--- src/rtl/sara_pkg.sv ---
// Shared types and constants for the SARA segmented adder pipeline.
package sara_pkg;

  typedef enum logic [1:0] {IDLE, EVAL, DONE} state_t;

  localparam int STAT_W = 16;

  function automatic int calc_ngroups(input int size, input int groupsize);
    return (size / groupsize < 1) ? 1 : size / groupsize;
  endfunction

endpackage

--- src/rtl/sara_pipe_corr_if.sv ---
// Operand/result handshake bundle for sara_pipe_corr; master drives operands, slave returns results.
interface sara_pipe_corr_if #(
  parameter int SIZE      = 32,
  parameter int GROUPSIZE = 8
);
  localparam int NGROUPS = sara_pkg::calc_ngroups(SIZE, GROUPSIZE);

  logic               IN_VALID;
  logic               IN_READY;
  logic [SIZE-1:0]    A;
  logic [SIZE-1:0]    B;
  logic               CIN;
  logic [NGROUPS-1:0] APPROX_RCON;
  logic               CORR_EN;
  logic               OUT_VALID;
  logic               OUT_READY;
  logic [SIZE-1:0]    SUM;
  logic               COUT;
  logic               ERR_FLAG;
  logic               CORRECTED;

  modport master (
    output IN_VALID, A, B, CIN, APPROX_RCON, CORR_EN, OUT_READY,
    input  IN_READY, OUT_VALID, SUM, COUT, ERR_FLAG, CORRECTED
  );

  modport slave (
    input  IN_VALID, A, B, CIN, APPROX_RCON, CORR_EN, OUT_READY,
    output IN_READY, OUT_VALID, SUM, COUT, ERR_FLAG, CORRECTED
  );

endinterface

--- src/rtl/sara_group_rca.sv ---
// One GROUPSIZE-bit ripple-carry group: sum, ripple carry-out and generate of its top bit.
module sara_group_rca #(
  parameter int GROUPSIZE = 8
) (
  input  logic [GROUPSIZE-1:0] a,
  input  logic [GROUPSIZE-1:0] b,
  input  logic                 cin,
  output logic [GROUPSIZE-1:0] sum,
  output logic                 cout,
  output logic                 g_top
);

  logic [GROUPSIZE:0] w_c;

  always_comb begin
    w_c    = '0;
    sum    = '0;
    w_c[0] = cin;
    for (int i = 0; i < GROUPSIZE; i++) begin
      sum[i]   = a[i] ^ b[i] ^ w_c[i];
      w_c[i+1] = (a[i] & b[i]) | (w_c[i] & (a[i] ^ b[i]));
    end
  end

  assign cout  = w_c[GROUPSIZE];
  assign g_top = a[GROUPSIZE-1] & b[GROUPSIZE-1];

endmodule

--- src/rtl/sara_pipe_corr.sv ---
// Accuracy-reconfigurable segmented adder with valid/ready handshake and iterative carry correction.
// Optional SARA_ERR_STATS_EN adds saturating transaction / error counters.
//
// state | meaning
// IDLE  | waiting for operands, IN_READY=1
// EVAL  | evaluating registered operands; one boundary corrected per cycle
// DONE  | result held on OUT_VALID until downstream accepts it
module sara_pipe_corr
  import sara_pkg::*;
#(
  parameter int SIZE      = 32,
  parameter int GROUPSIZE = 8
) (
  input  logic                 CLK,
  input  logic                 RST,
  sara_pipe_corr_if.slave      bus
`ifdef SARA_ERR_STATS_EN
  ,
  output logic [STAT_W-1:0]    TXN_COUNT,
  output logic [STAT_W-1:0]    ERR_COUNT
`endif
);

  localparam int NGROUPS = calc_ngroups(SIZE, GROUPSIZE);

  state_t             r_state;
  logic [SIZE-1:0]    r_a;
  logic [SIZE-1:0]    r_b;
  logic               r_cin;
  logic [NGROUPS-1:0] r_rcon;
  logic [NGROUPS-1:0] r_mask;
  logic               r_corr_en;
  logic               r_first;
  logic               r_out_valid;
  logic [SIZE-1:0]    r_sum;
  logic               r_cout;
  logic               r_err;
  logic               r_corrected;

  logic [NGROUPS:0]   w_carry;
  logic [NGROUPS-1:0] w_ripple;
  logic [NGROUPS-1:0] w_gtop;
  logic [NGROUPS-1:0] w_eff;
  logic [NGROUPS-1:0] w_mis;
  logic [NGROUPS-1:0] w_low_mis;
  logic [SIZE-1:0]    w_sum;
  logic               w_accept;

  assign w_eff      = r_rcon | r_mask;
  assign w_carry[0] = r_cin;

  for (genvar g = 0; g < NGROUPS; g++) begin : g_grp
    sara_group_rca #(.GROUPSIZE(GROUPSIZE)) u_grp (
      .a     (r_a[g*GROUPSIZE +: GROUPSIZE]),
      .b     (r_b[g*GROUPSIZE +: GROUPSIZE]),
      .cin   (w_carry[g]),
      .sum   (w_sum[g*GROUPSIZE +: GROUPSIZE]),
      .cout  (w_ripple[g]),
      .g_top (w_gtop[g])
    );
    assign w_carry[g+1] = w_eff[g] ? w_ripple[g] : w_gtop[g];
    assign w_mis[g]     = !w_eff[g] && (w_gtop[g] != w_ripple[g]);
  end

  // two's-complement trick isolates the lowest mismatching boundary
  assign w_low_mis = w_mis & (-w_mis);

  assign bus.IN_READY  = (r_state == IDLE) || ((r_state == DONE) && bus.OUT_READY);
  assign w_accept      = bus.IN_VALID && bus.IN_READY;
  assign bus.OUT_VALID = r_out_valid;
  assign bus.SUM       = r_sum;
  assign bus.COUT      = r_cout;
  assign bus.ERR_FLAG  = r_err;
  assign bus.CORRECTED = r_corrected;

  always_ff @(posedge CLK) begin
    if (RST) begin
      r_state     <= IDLE;
      r_mask      <= '0;
      r_first     <= 1'b0;
      r_out_valid <= 1'b0;
      r_sum       <= '0;
      r_cout      <= 1'b0;
      r_err       <= 1'b0;
      r_corrected <= 1'b0;
      r_a         <= '0;
      r_b         <= '0;
      r_cin       <= 1'b0;
      r_rcon      <= '0;
      r_corr_en   <= 1'b0;
    end else begin
      case (r_state)
        IDLE: begin
          if (w_accept) r_state <= EVAL;
        end
        EVAL: begin
          r_first <= 1'b0;
          if (r_first) r_err <= |w_mis;
          if (r_corr_en && (|w_mis)) begin
            r_mask      <= r_mask | w_low_mis;
            r_corrected <= 1'b1;
          end else begin
            r_sum       <= w_sum;
            r_cout      <= w_carry[NGROUPS];
            r_out_valid <= 1'b1;
            r_state     <= DONE;
          end
        end
        DONE: begin
          if (bus.OUT_READY) begin
            r_out_valid <= 1'b0;
            r_state     <= bus.IN_VALID ? EVAL : IDLE;
          end
        end
        default: r_state <= IDLE;
      endcase

      // accepting overwrites the held flags only once the old result has left
      if (w_accept) begin
        r_a         <= bus.A;
        r_b         <= bus.B;
        r_cin       <= bus.CIN;
        r_rcon      <= bus.APPROX_RCON;
        r_corr_en   <= bus.CORR_EN;
        r_mask      <= '0;
        r_first     <= 1'b1;
        r_err       <= 1'b0;
        r_corrected <= 1'b0;
      end
    end
  end

`ifdef SARA_ERR_STATS_EN
  logic [STAT_W-1:0] r_txn_cnt;
  logic [STAT_W-1:0] r_err_cnt;

  always_ff @(posedge CLK) begin
    if (RST) begin
      r_txn_cnt <= '0;
      r_err_cnt <= '0;
    end else if (r_out_valid && bus.OUT_READY) begin
      if (r_txn_cnt != '1) r_txn_cnt <= r_txn_cnt + STAT_W'(1);
      if (r_err && (r_err_cnt != '1)) r_err_cnt <= r_err_cnt + STAT_W'(1);
    end
  end

  assign TXN_COUNT = r_txn_cnt;
  assign ERR_COUNT = r_err_cnt;
`endif

endmodule

--- src/flat_wrapper.sv ---
// flat-port wrapper written by rule: the top's interface ports become plain ports
module sara_pipe_corr_flat import sara_pkg::*;
#(
  parameter int SIZE      = 32,
  parameter int GROUPSIZE = 8
)
  (CLK, RST, bus_IN_VALID, bus_A, bus_B, bus_CIN, bus_APPROX_RCON, bus_CORR_EN, bus_OUT_READY, bus_IN_READY, bus_OUT_VALID, bus_SUM, bus_COUT, bus_ERR_FLAG, bus_CORRECTED);
  sara_pipe_corr_if #(.SIZE(SIZE), .GROUPSIZE(GROUPSIZE)) bus_i ();
  input  logic CLK;
  input  logic RST;
  input wire logic [$bits(bus_i.IN_VALID)-1:0] bus_IN_VALID;
  input wire logic [$bits(bus_i.A)-1:0] bus_A;
  input wire logic [$bits(bus_i.B)-1:0] bus_B;
  input wire logic [$bits(bus_i.CIN)-1:0] bus_CIN;
  input wire logic [$bits(bus_i.APPROX_RCON)-1:0] bus_APPROX_RCON;
  input wire logic [$bits(bus_i.CORR_EN)-1:0] bus_CORR_EN;
  input wire logic [$bits(bus_i.OUT_READY)-1:0] bus_OUT_READY;
  output wire logic [$bits(bus_i.IN_READY)-1:0] bus_IN_READY;
  output wire logic [$bits(bus_i.OUT_VALID)-1:0] bus_OUT_VALID;
  output wire logic [$bits(bus_i.SUM)-1:0] bus_SUM;
  output wire logic [$bits(bus_i.COUT)-1:0] bus_COUT;
  output wire logic [$bits(bus_i.ERR_FLAG)-1:0] bus_ERR_FLAG;
  output wire logic [$bits(bus_i.CORRECTED)-1:0] bus_CORRECTED;
  assign bus_i.IN_VALID = bus_IN_VALID;
  assign bus_i.A = bus_A;
  assign bus_i.B = bus_B;
  assign bus_i.CIN = bus_CIN;
  assign bus_i.APPROX_RCON = bus_APPROX_RCON;
  assign bus_i.CORR_EN = bus_CORR_EN;
  assign bus_i.OUT_READY = bus_OUT_READY;
  assign bus_IN_READY = bus_i.IN_READY;
  assign bus_OUT_VALID = bus_i.OUT_VALID;
  assign bus_SUM = bus_i.SUM;
  assign bus_COUT = bus_i.COUT;
  assign bus_ERR_FLAG = bus_i.ERR_FLAG;
  assign bus_CORRECTED = bus_i.CORRECTED;
  sara_pipe_corr #(.SIZE(SIZE), .GROUPSIZE(GROUPSIZE)) u_core (.CLK(CLK), .RST(RST), .bus(bus_i));
endmodule
--- config.mk ---
export PLATFORM = ihp-sg13g2
export DESIGN_NAME = sara_pipe_corr_flat
export DESIGN_NICKNAME = d
export VERILOG_FILES = /design/src/rtl/sara_pkg.sv /design/src/rtl/sara_pipe_corr_if.sv /design/src/rtl/sara_group_rca.sv /design/src/rtl/sara_pipe_corr.sv /design/src/flat_wrapper.sv
export SDC_FILE = /design/constraint.sdc
export NUM_CORES = 1
export LEC_CHECK = 0
export BUFFER_PORTS_ARGS = -buffer_cell sg13g2_buf_2
export CORE_AREA = 20 20 169 172
export CTS_CLUSTER_DIAMETER = 150
export DETAILED_ROUTE_END_ITERATION = 10
export DIE_AREA = 0 0 189 192
export PLACE_DENSITY = 0.86
export SETUP_SLACK_MARGIN = 0.5
export SLEW_MARGIN = 5
export SYNTH_ARGS = -nofsm -noshare
export SYNTH_HDL_FRONTEND = slang
export SYNTH_SLANG_ARGS = --single-unit
--- constraint.sdc ---
create_clock -name CLK -period 2.4 [get_ports CLK]
set_input_delay 0.48 -clock CLK [delete_from_list [all_inputs] [get_ports CLK]]
set_output_delay 0.48 -clock CLK [all_outputs]
set_load 0.01 [all_outputs]
# --- Word-level counts from Yosys, hierarchy flattened ---
# Cells that the tools add are included.
totals:
  ff_bits: 113
  latchBits: 0
  ram_bits: 0
  rom_bits: 0
  in_bits: 74
  out_inout_bits: 37
  elab_cells: 223
  memories: 0
classes:
  n_addsub: 1
  mul: 0
  div: 0
  order_cmp: 0
  eq_ne: 9
  n_shift: 0
  n_mux: 14
  n_bitwise: 164
  reduce_logical: 22
op_table:
  columns: ["op", "count"]
  rows:
  - ["1-bit AND", 64]
  - ["1-bit bitwise XOR", 64]
  - ["1-bit OR", 32]
  - ["1-bit two-way mux", 9]
  - ["4-bit OR", 2]
  - ["1-bit logical AND", 7]
  - ["2-bit two-way mux", 3]
  - ["2-bit case mux with 3 select lines", 1]
  - ["2-bit AND reduction", 3]
  - ["3-bit AND reduction", 2]
  - ["4-bit AND", 1]
  - ["1-bit zero test", 4]
  - ["1-bit inequality test", 4]
  - ["2-bit inequality test (second input constant)", 2]
  - ["4-bit negator", 1]
  - ["2-bit nonzero test", 2]
  - ["4-bit OR reduction", 1]
  - ["2-bit by 1-bit == test with 1-bit output (second input constant)", 1]
  - ["2-bit == test (second input constant)", 1]
  - ["2-bit zero test", 1]
  - ["2-bit by 1-bit inequality test with 1-bit output (second input constant)", 1]
  - ["1-bit case mux with 2 select lines", 1]
  - ["2-bit OR reduction", 1]
  - ["1-bit logical OR", 1]
  - ["1-bit NOT", 1]

# --- Depth between registers and ports, before layout ---
# Gate-level depths: netlist of run 1.
depth:
  depth_word: 74
  mapped_depth: 18
  depth_no_buf: 11

# --- Cells and area by module ---
# A second synthesis of run 1 with hierarchy kept.
unflattened:
  cells_unflattened: 1034
  hier_area_um2: 14284.4
by_module_without_submodules:
  columns: ["module", "instances", "cells_each", "area_each_um2", "seq_area_each_um2"]
  rows:
  - ["sara_pipe_corr", 1, 754, 11374.4, 5535.7]
  - ["sara_group_rca", 4, 70, 727.5, 0.0]

# --- Least setup slack after synthesis of run 1 ---
# Ideal clock, no wire load.
synth_timing:
  path_kind: "flip-flop to flip-flop"
  start: "register u_core.r_b[5]"
  end: "register u_core.r_sum[14], in the netlist u_core.bus.SUM[14]"
  setup_ns: 0.127
  arrival_time_ns: 1.827
  required_ns: 2.273
  path_slack_ns: 0.446
  path_stages_with_launch: 18
  n_path_buf: 6
  period_less_slack_ns: 1.954
  path_cell_list: "dfrbpq_1 -> buf_8 -> xor2_1 -> nand3_1 -> or4_1 -> o21ai_1 -> buf_4 -> o21ai_1 -> buf_4 -> a21oi_2 -> nand2_2 -> o21ai_1 -> a221oi_1 -> buf_4 -> buf_16 -> buf_8 -> nor2_1 -> nor3_2"
synth_via:
  elab_chain_cells: 64
  elab_cells_between_ends: 72
  classes_between: "eq/ne: 4; mux: 3; bitwise: 58; reduce/logical: 7"
synth_rtl:
  columns: ["element", "line", "text"]
  rows:
  - ["start: declaration", "sara_pipe_corr.sv:28", "logic [SIZE-1:0] r_b;"]
  - ["start signal: assignment", "sara_pipe_corr.sv:121", "r_b <= bus.B;"]
  - ["1-bit bitwise XOR", "sara_group_rca.sv:21", "w_c[i+1] = (a[i] & b[i]) | (w_c[i] & (a[i] ^ b[i]));"]
  - ["1-bit AND", "sara_group_rca.sv:21", null]
  - ["1-bit OR (*)", "sara_group_rca.sv:21", null]
  - ["1-bit AND (*)", "sara_group_rca.sv:21", null]
  - ["1-bit OR (*)", "sara_group_rca.sv:21", null]
  - ["1-bit AND (*)", "sara_group_rca.sv:21", null]
  - ["1-bit OR (*)", "sara_group_rca.sv:21", null]
  - ["1-bit two-way mux", "sara_pipe_corr.sv:61", "assign w_carry[g+1] = w_eff[g] ? w_ripple[g] : w_gtop[g];"]
  - ["(+48 left out)", null, null]
  - ["1-bit AND", "sara_group_rca.sv:21", null]
  - ["1-bit OR", "sara_group_rca.sv:21", null]
  - ["1-bit inequality test", "sara_pipe_corr.sv:62", "assign w_mis[g] = !w_eff[g] && (w_gtop[g] != w_ripple[g]);"]
  - ["1-bit logical AND", "sara_pipe_corr.sv:62", null]
  - ["4-bit OR reduction", "sara_pipe_corr.sv:99", "if (r_corr_en && (|w_mis)) begin"]
  - ["1-bit logical AND", "sara_pipe_corr.sv:99", null]
  - ["1-bit NOT (no line)", null, null]
  - ["2-bit AND reduction (no line)", null, null]
  - ["end signal: assignment", "sara_pipe_corr.sv:103", "r_sum <= w_sum;"]
  - ["end: declaration", "sara_pipe_corr.sv:35", "logic [SIZE-1:0] r_sum;"]
# Mark *: on every way between the ends. The rest lies on a longest branch, timed or not.
# A chain may end at the register's enable or synchronous reset.

# --- Worst setup path after layout of run 1 ---
layout_timing:
  start: "register u_core.r_b[6]"
  end: "register u_core.r_mask[1]"
layout_via:
  elab_chain_cells: 61
  elab_cells_between_ends: 71
  classes_between: "add/sub: 1; eq/ne: 4; mux: 3; bitwise: 56; reduce/logical: 7"
layout_rtl:
  columns: ["element", "line", "text"]
  rows:
  - ["1-bit bitwise XOR", "sara_group_rca.sv:21", null]
  - ["1-bit AND", "sara_group_rca.sv:21", null]
  - ["1-bit OR (*)", "sara_group_rca.sv:21", null]
  - ["1-bit AND (*)", "sara_group_rca.sv:21", null]
  - ["1-bit OR (*)", "sara_group_rca.sv:21", null]
  - ["1-bit two-way mux", "sara_pipe_corr.sv:61", null]
  - ["1-bit AND", "sara_group_rca.sv:21", null]
  - ["1-bit OR", "sara_group_rca.sv:21", null]
  - ["(+45 left out)", null, null]
  - ["1-bit OR", "sara_group_rca.sv:21", null]
  - ["1-bit AND", "sara_group_rca.sv:21", null]
  - ["1-bit OR", "sara_group_rca.sv:21", null]
  - ["1-bit inequality test", "sara_pipe_corr.sv:62", null]
  - ["1-bit logical AND", "sara_pipe_corr.sv:62", null]
  - ["4-bit OR reduction", "sara_pipe_corr.sv:99", null]
  - ["1-bit logical AND", "sara_pipe_corr.sv:99", null]
  - ["2-bit AND reduction (no line)", null, null]
  - ["end signal: assignment", "sara_pipe_corr.sv:100", "r_mask <= r_mask | w_low_mis;"]
  - ["end: declaration", "sara_pipe_corr.sv:31", "logic [NGROUPS-1:0] r_mask;"]
# Marks and branches as above.

==> results of run 1 <==
==> cell usage in the layout (no fill, tap or decap), types with 3 or more instances in the layout <==
master    instances
nand2_2           3
buf_16           22
nor3_1           17
buf_2           130
nor3_2           12
tiehi           113
o21ai_1          37
a21oi_2          13
xnor2_1          37
xor2_1           24
dfrbpq_1         94
a21o_1            7
or2_1             9
nand2b_1         32
nand2_1         189
and2_1           14
and3_1            3
nor2b_1           6
inv_1            34
a221oi_1          5
nand3_1          11
a22oi_1          14
nor2_1           38
nor2_2           15
buf_1           147
buf_8            44
a21oi_1         115
dfrbpq_2         19
==> metrics by stage <==
stage	util	worst slack, ns
6_report	0.762	0.0353
5_1_grt	0.762	-0.102
3_3_place_gp	0.620	0.198
2_1_floorplan	-	0.473
3_5_place_dp	0.620	0.0656
4_1_cts	0.746	0.412
==> worst min-delay path: stages <==
cell and delay (ns):
buf_2 0.06, nand2_1 0.03, a21oi_1 0.05
==> logic make-up after synthesis <==
kind of cell              share of synthesized area
DFF                                           0.464
AOI/OAI and AO/OA                             0.152
buffers and inverters                        0.0618
other                                      0.000608
xor gates and xnor gates                     0.0742
and+or+nand+nor                               0.246
muxes                                       0.00152
==> where the power goes <==
part	total (W)	internal [W]	switching, W
Sequential	0.00275	0.00268	0.0000710
Clock	0.00279	0.00199	0.000801
Combinational	0.000585	0.000277	0.000308
Total	0.00613	0.00495	0.00118
==> state kept, by name (all words and copies together), names as in the netlist <==
name and cells:
u_core.r_cin 1, u_core.bus.COUT 1, u_core.r_rcon 4, u_core.r_state 2
u_core.bus.CORRECTED 1, u_core.r_first 1, u_core.bus.OUT_VALID 1, u_core.bus.ERR_FLAG 1
u_core.bus.SUM 32, u_core.r_b 32, u_core.r_corr_en 1, u_core.r_mask 4
u_core.r_a 32
==> metal layers <==
metal   vias up  wire length [µm]  global-route usage
Metal3      348             12700               0.158
Metal1     3461                 -                   -
Metal2     3189             15600               0.279
Metal4        2              2080             0.00823
Metal5        -                 9                   0
==> path summary, 6_finish.rpt <==
check | start | cells past startpoint | end
setup / recovery | u_core.r_b[6] | 18 | u_core.r_mask[1]
setup reg to reg | u_core.r_b[6] | 18 | u_core.r_mask[1]
hold / removal | bus_B[5] | 3 | u_core.r_b[5]
hold reg to reg | u_core.bus.SUM[13] | 2 | u_core.bus.SUM[13]
==> repair_timing <==
action                                  in CTS  in global routing
pin swaps                                   37                 24
setup buffers                              113                 14
resized for setup                           67                 37
endpoints found under the setup margin      40                 40
==> area by class of cell <==
type	count	area, µm²	share of cell area
clock inverters	15	81.6	0.00488
inverters	19	103	0.00618
flip-flops and latches	113	5570	0.333
clock buffers	49	1500	0.0899
repair buffers	296	2810	0.168
multi-input cells	614	5840	0.349
tie cells	113	820	0.0490
==> flow_summary.json, run 1 <==
{
  "required_ns": 2.63,
  "endpoint_kind": "flop",
  "die_area_um2": 36300,
  "ir_worst_vdd_mv": 6.55,
  "ys_types": 34,
  "core_um2": 21900,
  "drv_cap": 0,
  "grt_pass1_wl_um": 44700,
  "finalSetupTns_ns": 0,
  "cts_sinks": 113,
  "nNetsFinal": 1280,
  "antenna_found_initial": 0,
  "io_buffers": 110,
  "clock-root-buffer": "buf_8",
  "place_area_um2": 13600,
  "synth-seq-cells": 113,
  "worst_path_largest_cell_delay_ns": 0.19,
  "synth_most_common_cell": "nand2_1",
  "hold_class": "in -> reg",
  "clk_pin_slew_ns": 0.03,
  "layout.cells.non_filler": 1219,
  "tightestPinTransition_ns": 0.283,
  "hpwl_um": 19000,
  "cp_top_family": "buffers and inverters",
  "drt_wl_total_um": 30400,
  "rsz0062_at_grt": "true",
  "critical_path.slowest_cell": "dfrbpq_2",
  "first_pass_iters": 5,
  "io_pins": 111,
  "power_density_nw_per_um2": 366,
  "crit_buf_inv": 7,
  "gp_congestion": 0.530,
  "max_freq_ghz": 0.423,
  "die_h_um": 192,
  "p_leak_nw": 469,
  "crit_fanout": 4,
  "antenna_left": 0,
  "placed_cells": 1028,
  "fin_area_um2": 16700,
  "taps": 0,
  "hold_ws_ns": 0.275,
  "grt_pass1_vias": 6723,
  "numCtsBuffers": 49,
  "start_util": 0.544,
  "synth_top_cell_area_share": 0.464,
  "drv_fanout": 1,
  "run_status": "complete, but fails checks",
  "cts_max_path_buffers": 3,
  "failed_checks": "fanout limit",
  "die_x_um": 189,
  "netlist_instances": 808,
  "ys_top_cells_by_area": "dfrbpq_1 (46%), nand2_1 (12%), a21oi_1 (9.7%), xnor2_1 (4.5%), nor2_1 (3.2%)",
  "initialDrtViolationCount": 553,
  "gr-total-overflow": 0,
  "cts_hold_buf": 0,
  "clk_latency_ns": 0.37,
  "min_period_ns": 2.36,
  "max-slew-margin-rel": 0.887,
  "wl_per_cell_um": 24.9,
  "path_cells": "xor2_1 > buf_1 > nand3_1 > or4_1 > o21ai_1 > buf_2 > o21ai_1 > buf_2 > a21oi_2 > nand2_2 > o21ai_1 > buf_1 > buf_1 > buf_1 > buf_2 > a21oi_2 > nand2b_2 > o21ai_1",
  "slew_viol_final": 0,
  "grt_use_total": 0.107,
  "p_total_w": 0.00613,
  "antenna_cells": 0,
  "grt_max_degree": 17,
  "drc": 0,
  "clock_skew_ns": 0.0165,
  "synth_area_um2": 11900,
  "cts_tree": "done",
  "arrival_ns": 2.59,
  "ys_seq_area_frac": 0.464,
  "synth_top_area_cell": "dfrbpq_1",
  "r2r_setup_slack_ns": 0.04,
  "syn_to_final_growth_pct": 40.2,
  "fill_cells": 876,
  "h-tree-depth": 5,
  "syn_area_per_cell_um2": 14.8,
  "placementRows": 39,
  "dr_total_vias": 7000,
  "cp-start-kind": "flop",
  "drive_gt1_frac": 0.217,
  "synth_ff_type": "dfrbpq_1",
  "synth_commonest_cells": "nand2_1 (191), a21oi_1 (127), dfrbpq_1 (113)",
  "finalHoldViolations": 0,
  "via_per_inst": 5.74,
  "finalCritPeriodShare": 0.985,
  "critical_path_class": "reg -> reg",
  "ys_warn_count": 1,
  "setup_viol_count_final": 0
}
Power figures use the tool's default switching activity.
==> run 2, diff against run 1 <==
CORE_AREA = 20 20 184 187   (was 20 20 169 172)
DIE_AREA = 0 0 204 207   (was 0 0 189 192)
PLACE_DENSITY = 0.74   (was 0.86)
==> flow_summary.json, run 2 (synthesis results as in run 1) <==
{
  "routed-wl-metal4_um": 1220,
  "drv_cap": 0,
  "grt_max_degree": 17,
  "max_freq_ghz": 0.434,
  "drt_wl_total_um": 25900,
  "metal4_usage": 0.000425,
  "first_pass_iters": 4,
  "finalHoldViolations": 0,
  "critical_path_class": "reg -> reg",
  "p_leak_nw": 743,
  "fin_util": 0.621,
  "place_ws_ns": 0.0285,
  "setup_viol_count_final": 0,
  "layout.cells.non_filler": 1181,
  "clock-root-buffer": "buf_8",
  "wl_per_cell_um": 22.0,
  "die_area_um2": 42200,
  "mostFrequentLayoutCell": "nand2_1",
  "io_buffers": 110,
  "grt_pass1_vias": 6274,
  "arrival_ns": 2.51,
  "clock_skew_ns": 0.00626,
  "endpoint_kind": "flop",
  "start_util": 0.448,
  "grt_busiest_layer": "Metal2",
  "grt_use_metal3": 0.122,
  "nNetsFinal": 1242,
  "run_status": "complete, but fails checks",
  "core_um2": 26600,
  "critical_path.slowest_cell": "or4_1",
  "drc": 0,
  "cts_max_path_buffers": 3,
  "final_cell_mix": "nand2_1 (186), buf_2 (127), buf_1 (113), tiehi (113), a21oi_1 (108)",
  "taps": 0,
  "max-slew-margin-rel": 0.876,
  "drv_fanout": 1,
  "cts_hold_buf": 0,
  "min_period_ns": 2.30,
  "wl_metal3_um": 10900,
  "gr-total-overflow": 0,
  "placed_cells": 1032,
  "slew_viol_final": 0,
  "crit_fanout": 8,
  "ir_worst_vdd_mv": 7.93,
  "rsz0062_at_grt": "true",
  "drive_gt1_frac": 0.222,
  "hold_class": "in -> reg",
  "wirelength_metal2_um": 13800,
  "antenna_left": 0,
  "finalCritPeriodShare": 0.960,
  "placementRows": 43,
  "place_area_um2": 13600,
  "initialDrtViolationCount": 341,
  "p_total_w": 0.00605,
  "clk_pin_slew_ns": 0.03,
  "via_per_inst": 5.38,
  "io_pins": 111,
  "hpwl_um": 18200,
  "cp-start-kind": "flop",
  "tightestPinTransition_ns": 0.311,
  "power_density_nw_per_um2": 366,
  "cts_tree": "done",
  "cp_common_cell": "o21ai_1",
  "dr_total_vias": 6351,
  "setup_slack_ns": 0.0962,
  "required_ns": 2.61,
  "cts_sinks": 113,
  "failed_checks": "fanout limit",
  "gp_congestion": 0.523,
  "numCtsBuffers": 49,
  "syn_to_final_growth_pct": 38.6,
  "path_cells": "xor2_1 > buf_1 > nand3_1 > or4_1 > o21ai_1 > buf_2 > o21ai_1 > buf_8 > a21oi_2 > nand2_2 > o21ai_1 > a221oi_1 > buf_2 > buf_8 > buf_16 > and2_1 > nor3_1",
  "worst_path_largest_cell_delay_ns": 0.22,
  "cp_top_family": "simple AND/OR/NAND/NOR gates",
  "grt_use_total": 0.0796,
  "crit_buf_inv": 6,
  "h-tree-depth": 5,
  "die_h_um": 207,
  "antenna_cells": 0,
  "grt_pass1_wl_um": 39000,
  "die_x_um": 204,
  "clk_latency_ns": 0.37,
  "antenna_found_initial": 0,
  "grtUsagemetal2": 0.206,
  "fin_area_um2": 16500
}
run 2: repair_timing:
action	4_1_cts	5_1_grt
endpoints found under the hold margin	0	0
pin swaps	26	24
endpoints found under the setup margin	40	40
setup buffers	60	25
gates resized for setup	55	57
run 2: worst paths after layout:
check,slack (ns),end,depth (start not counted),start
setup / recovery,0.1,u_core.bus.SUM[4],17,u_core.r_b[6]
hold / removal,0.28,u_core.r_rcon[2],3,bus_APPROX_RCON[2]
setup reg to reg,0.1,u_core.bus.SUM[4],17,u_core.r_b[6]
hold reg to reg,0.29,u_core.r_mask[3],2,u_core.r_mask[3]
run 2: area by class of cell:
type                    instances  area [µm²]
tie cells                     113         820
repair buffers                258        2590
inverters                      19         103
flip-flops and latches        113        5560
multi-input cells             614        5870
clock inverters                15        81.6
clock buffers                  49        1500
fillers                      1384       10100
run 2: where the power goes:
part	total, W	switching [W]	internal [W]
clock network	0.00278	0.000785	0.00199
registers	0.00275	0.0000663	0.00268
logic	0.000526	0.000269	0.000257
total	0.00605	0.00112	0.00493
run 2: stage by stage:
stage	TNS (ns)	hold slack (ns)
after floorplan	0	0.260
after global routing	-0.243	0.258
final	0	0.284
after global placement	0	0.277
after detailed placement	0	0.279
after CTS	0	0.264
run 2: per-layer routing:
layer,share of wire,vias up
Metal5,0.00015,-
Metal4,0.047,2
Metal3,0.42,184
Metal2,0.53,2770
Metal1,-,3395
run 2: tightest hold or removal path, cell delays in order:
cell     delay [ns]
buf_2          0.06
nand2_1        0.03
a21oi_1        0.04
==> run 3, diff against run 2 <==
--- a/config.mk
+++ b/config.mk
@@ -8,7 +8,7 @@
 export BUFFER_PORTS_ARGS = -buffer_cell sg13g2_buf_2
-export CORE_AREA = 20 20 184 187
+export CORE_AREA = 20 20 200 203
 export CTS_CLUSTER_DIAMETER = 150
 export DETAILED_ROUTE_END_ITERATION = 10
-export DIE_AREA = 0 0 204 207
-export PLACE_DENSITY = 0.74
+export DIE_AREA = 0 0 220 223
+export PLACE_DENSITY = 0.72
 export SETUP_SLACK_MARGIN = 0.5
@@ -17,2 +17,3 @@
 export SYNTH_HDL_FRONTEND = slang
+export SYNTH_HIERARCHICAL = 1
 export SYNTH_SLANG_ARGS = --single-unit
==> constraint.sdc (replaced) <==
create_clock -name CLK -period 2.4 [get_ports CLK]
set_input_delay 0.36 -clock CLK [delete_from_list [all_inputs] [get_ports CLK]]
set_output_delay 0.36 -clock CLK [all_outputs]
set_load 0.01 [all_outputs]
==> flow_summary.json, run 3 <==
{
  "rsz0062_at_grt": "true",
  "placementRows": 47,
  "critical_path_class": "reg -> reg",
  "critical_path.slowest_cell": "dfrbpq_2",
  "cts_tree": "done",
  "slew_viol_final": 0,
  "initialDrtViolationCount": 529,
  "worst_path_largest_cell_delay_ns": 0.20,
  "clk_latency_ns": 0.37,
  "dr_total_vias": 8771,
  "cp_common_cell": "buf_1",
  "synth_most_common_cell": "nand2_1",
  "numCtsBuffers": 49,
  "place_area_um2": 17200,
  "ys_seq_area_frac": 0.388,
  "ys_types": 33,
  "synthSimpleGateAreaFrac": 0.313,
  "cp-start-kind": "flop",
  "fin_util": 0.628,
  "setup_viol_count_final": 41,
  "synth_commonest_cells": "nand2_1 (167), a21oi_1 (128), dfrbpq_1 (113)",
  "cp_top_family": "buffers and inverters",
  "nNetsFinal": 1615,
  "die_h_um": 223,
  "mostFrequentLayoutCell": "buf_1",
  "h-tree-depth": 5,
  "register_area_um2": 5550,
  "drc": 0,
  "grt_use_total": 0.0930,
  "synth_area_um2": 14300,
  "required_ns": 2.65,
  "synthMuxAreaShare": 0.00508,
  "clock_skew_ns": 0.0112,
  "first_pass_iters": 4,
  "netlist_instances": 1034,
  "core_um2": 31900,
  "antenna_found_initial": 0,
  "finalHoldViolations": 0,
  "cts_hold_buf": 0,
  "finalCritPeriodShare": 1.93,
  "r2r_setup_slack_ns": -2.24,
  "ys_warn_count": 8,
  "cts_sinks": 113,
  "power_density_nw_per_um2": 314,
  "run_status": "complete, but fails checks",
  "synth-seq-cells": 113,
  "crit_fanout": 4,
  "drv_fanout": 1,
  "fill_cells": 1678,
  "io_pins": 111,
  "gr-total-overflow": 0,
  "synth_top_cell_area_share": 0.388,
  "drt_wl_total_um": 34800,
  "max-slew-margin-rel": 0.888,
  "p_leak_nw": 869,
  "wl_per_cell_um": 22.4,
  "failed_checks": "fanout limit, setup timing",
  "clock-root-buffer": "buf_8",
  "grt_max_degree": 17,
  "max_freq_ghz": 0.216,
  "hpwl_um": 23900,
  "tightestPinTransition_ns": 0.282,
  "endpoint_kind": "flop",
  "fin_area_um2": 20000,
  "grt_pass1_wl_um": 53600,
  "io_buffers": 110,
  "final_cell_mix": "buf_1 (255), nand2_1 (167), buf_2 (143)",
  "ir_worst_vdd_mv": 8.07,
  "synth_ff_type": "dfrbpq_1",
  "syn_area_per_cell_um2": 13.8,
  "taps": 0,
  "gp_congestion": 0.520,
  "die_x_um": 220,
  "yosys.area_share.xor_xnor": 0.0650,
  "antenna_left": 0,
  "multi_input_area_um2": 7870,
  "syn_to_final_growth_pct": 40.1,
  "min_period_ns": 4.64,
  "grt_pass1_vias": 8737,
  "antenna_cells": 0,
  "drive_gt1_frac": 0.165,
  "via_per_inst": 5.64,
  "die_area_um2": 49100,
  "arrival_ns": 4.88,
  "ys_top_cells_by_area": "dfrbpq_1 (39%), nand2_1 (8.5%), a21oi_1 (8.1%), nand3_1 (4.8%), xnor2_1 (4.5%)",
  "cts_max_path_buffers": 3,
  "critPathLaunch": "u_core/r_b[3]",
  "drv_cap": 0,
  "setup_slack_ns": -2.24,
  "start_util": 0.448,
  "crit_buf_inv": 49,
  "rr_startpoint": "u_core/r_b[3]",
  "synth_comb_area_leader": "simple AND/OR/NAND/NOR gates",
  "min_from": "bus_A[18]",
  "synth_top_area_cell": "dfrbpq_1",
  "hold_class": "in -> reg",
  "clk_pin_slew_ns": 0.02,
  "synth_compound_area_frac": 0.156
}
run 3: cell types whose count changed in the layout (fill, tap and decap cells not counted), sizes merged, moves of 7 or more:
| cell | before | now |
|---|---|---|
| nand3b | 2 | 34 |
| buf | 307 | 472 |
| xnor2 | 37 | 44 |
| nor3 | 29 | 64 |
| nand2b | 33 | 12 |
| nor4 | 4 | 32 |
| a21o | 7 | 42 |
| nor2b | 6 | 41 |
| nor2 | 53 | 40 |
| o21ai | 37 | 30 |
| inv | 34 | 62 |
| nand2 | 192 | 167 |
| nand3 | 11 | 76 |
run 3: logic make-up after synthesis:
| family | after synthesis |
|---|---|
| DFF | 113 |
| AOI/OAI and AO/OA | 221 |
| muxes | 4 |
| buffers and inverters | 126 |
| xor gates and xnor gates | 64 |
| and+or+nand+nor | 505 |
| other | 1 |
run 3: worst paths after layout:
kind,end,cells after the start
setup / recovery,u_core/bus.SUM[7],57
hold / removal,u_core/r_a[18],3
setup reg to reg,u_core/bus.SUM[7],57
hold reg to reg,u_core/r_mask[2],2
run 3: routing by layer:
| metal | global-route usage | up-vias | wire length, µm |
|---|---|---|---|
| Metal1 | - | 4564 | - |
| Metal2 | 0.240 | 3920 | 18200 |
| Metal3 | 0.141 | 287 | 14600 |
| Metal4 | 0.00312 | 0 | 1960 |
| Metal5 | 0 | - | 0 |
run 3: report_power, final:
group | total (W) | internal, W | switching, W
sequential | 0.00275 | 0.00269 | 0.0000618
clock | 0.00281 | 0.00199 | 0.000814
combinational | 0.000724 | 0.000326 | 0.000397
total | 0.00628 | 0.00500 | 0.00127
run 3: timing repair:
action / 4_1_cts / 5_1_grt
gates resized for setup: 53 / 35
endpoints found under the setup margin: 41 / 41
setup buffers: 75 / 5
pin swaps: 44 / 24
run 3: area by class of cell:
class                           count  area share
Sequential cell                   113       0.277
Clock buffer                       49      0.0751
Inverter                           47      0.0133
Tie cell                          113      0.0410
Timing Repair Buffer              423       0.196
Multi-Input combinational cell    794       0.393
Clock inverter                     15     0.00408
run 3: worst register-to-register path, delay by kind of cell, from the launching register on:
family | cells | stage delay (ns)
compound gates | 4 | 0.39
xor+xnor | 1 | 0.13
buf+inv | 49 | 3.46
flops | 1 | 0.20
simple gates | 3 | 0.33
run 3: through the flow:
stage               std cells  setup WS [ns]  power, W  hold slack, ns  TNS, ns
finish                   1554          -2.24   0.00628           0.162   -65.62
global route             1554          -2.47   0.00651           0.117   -76.33
CTS                      1549          -1.53   0.00627           0.136   -56.96
detailed placement       1410          -1.76   0.00341           0.286   -62.49
global placement         1409          -1.44   0.00339           0.279   -55.00
floorplan                1146          -1.83   0.00317           0.267   -69.87
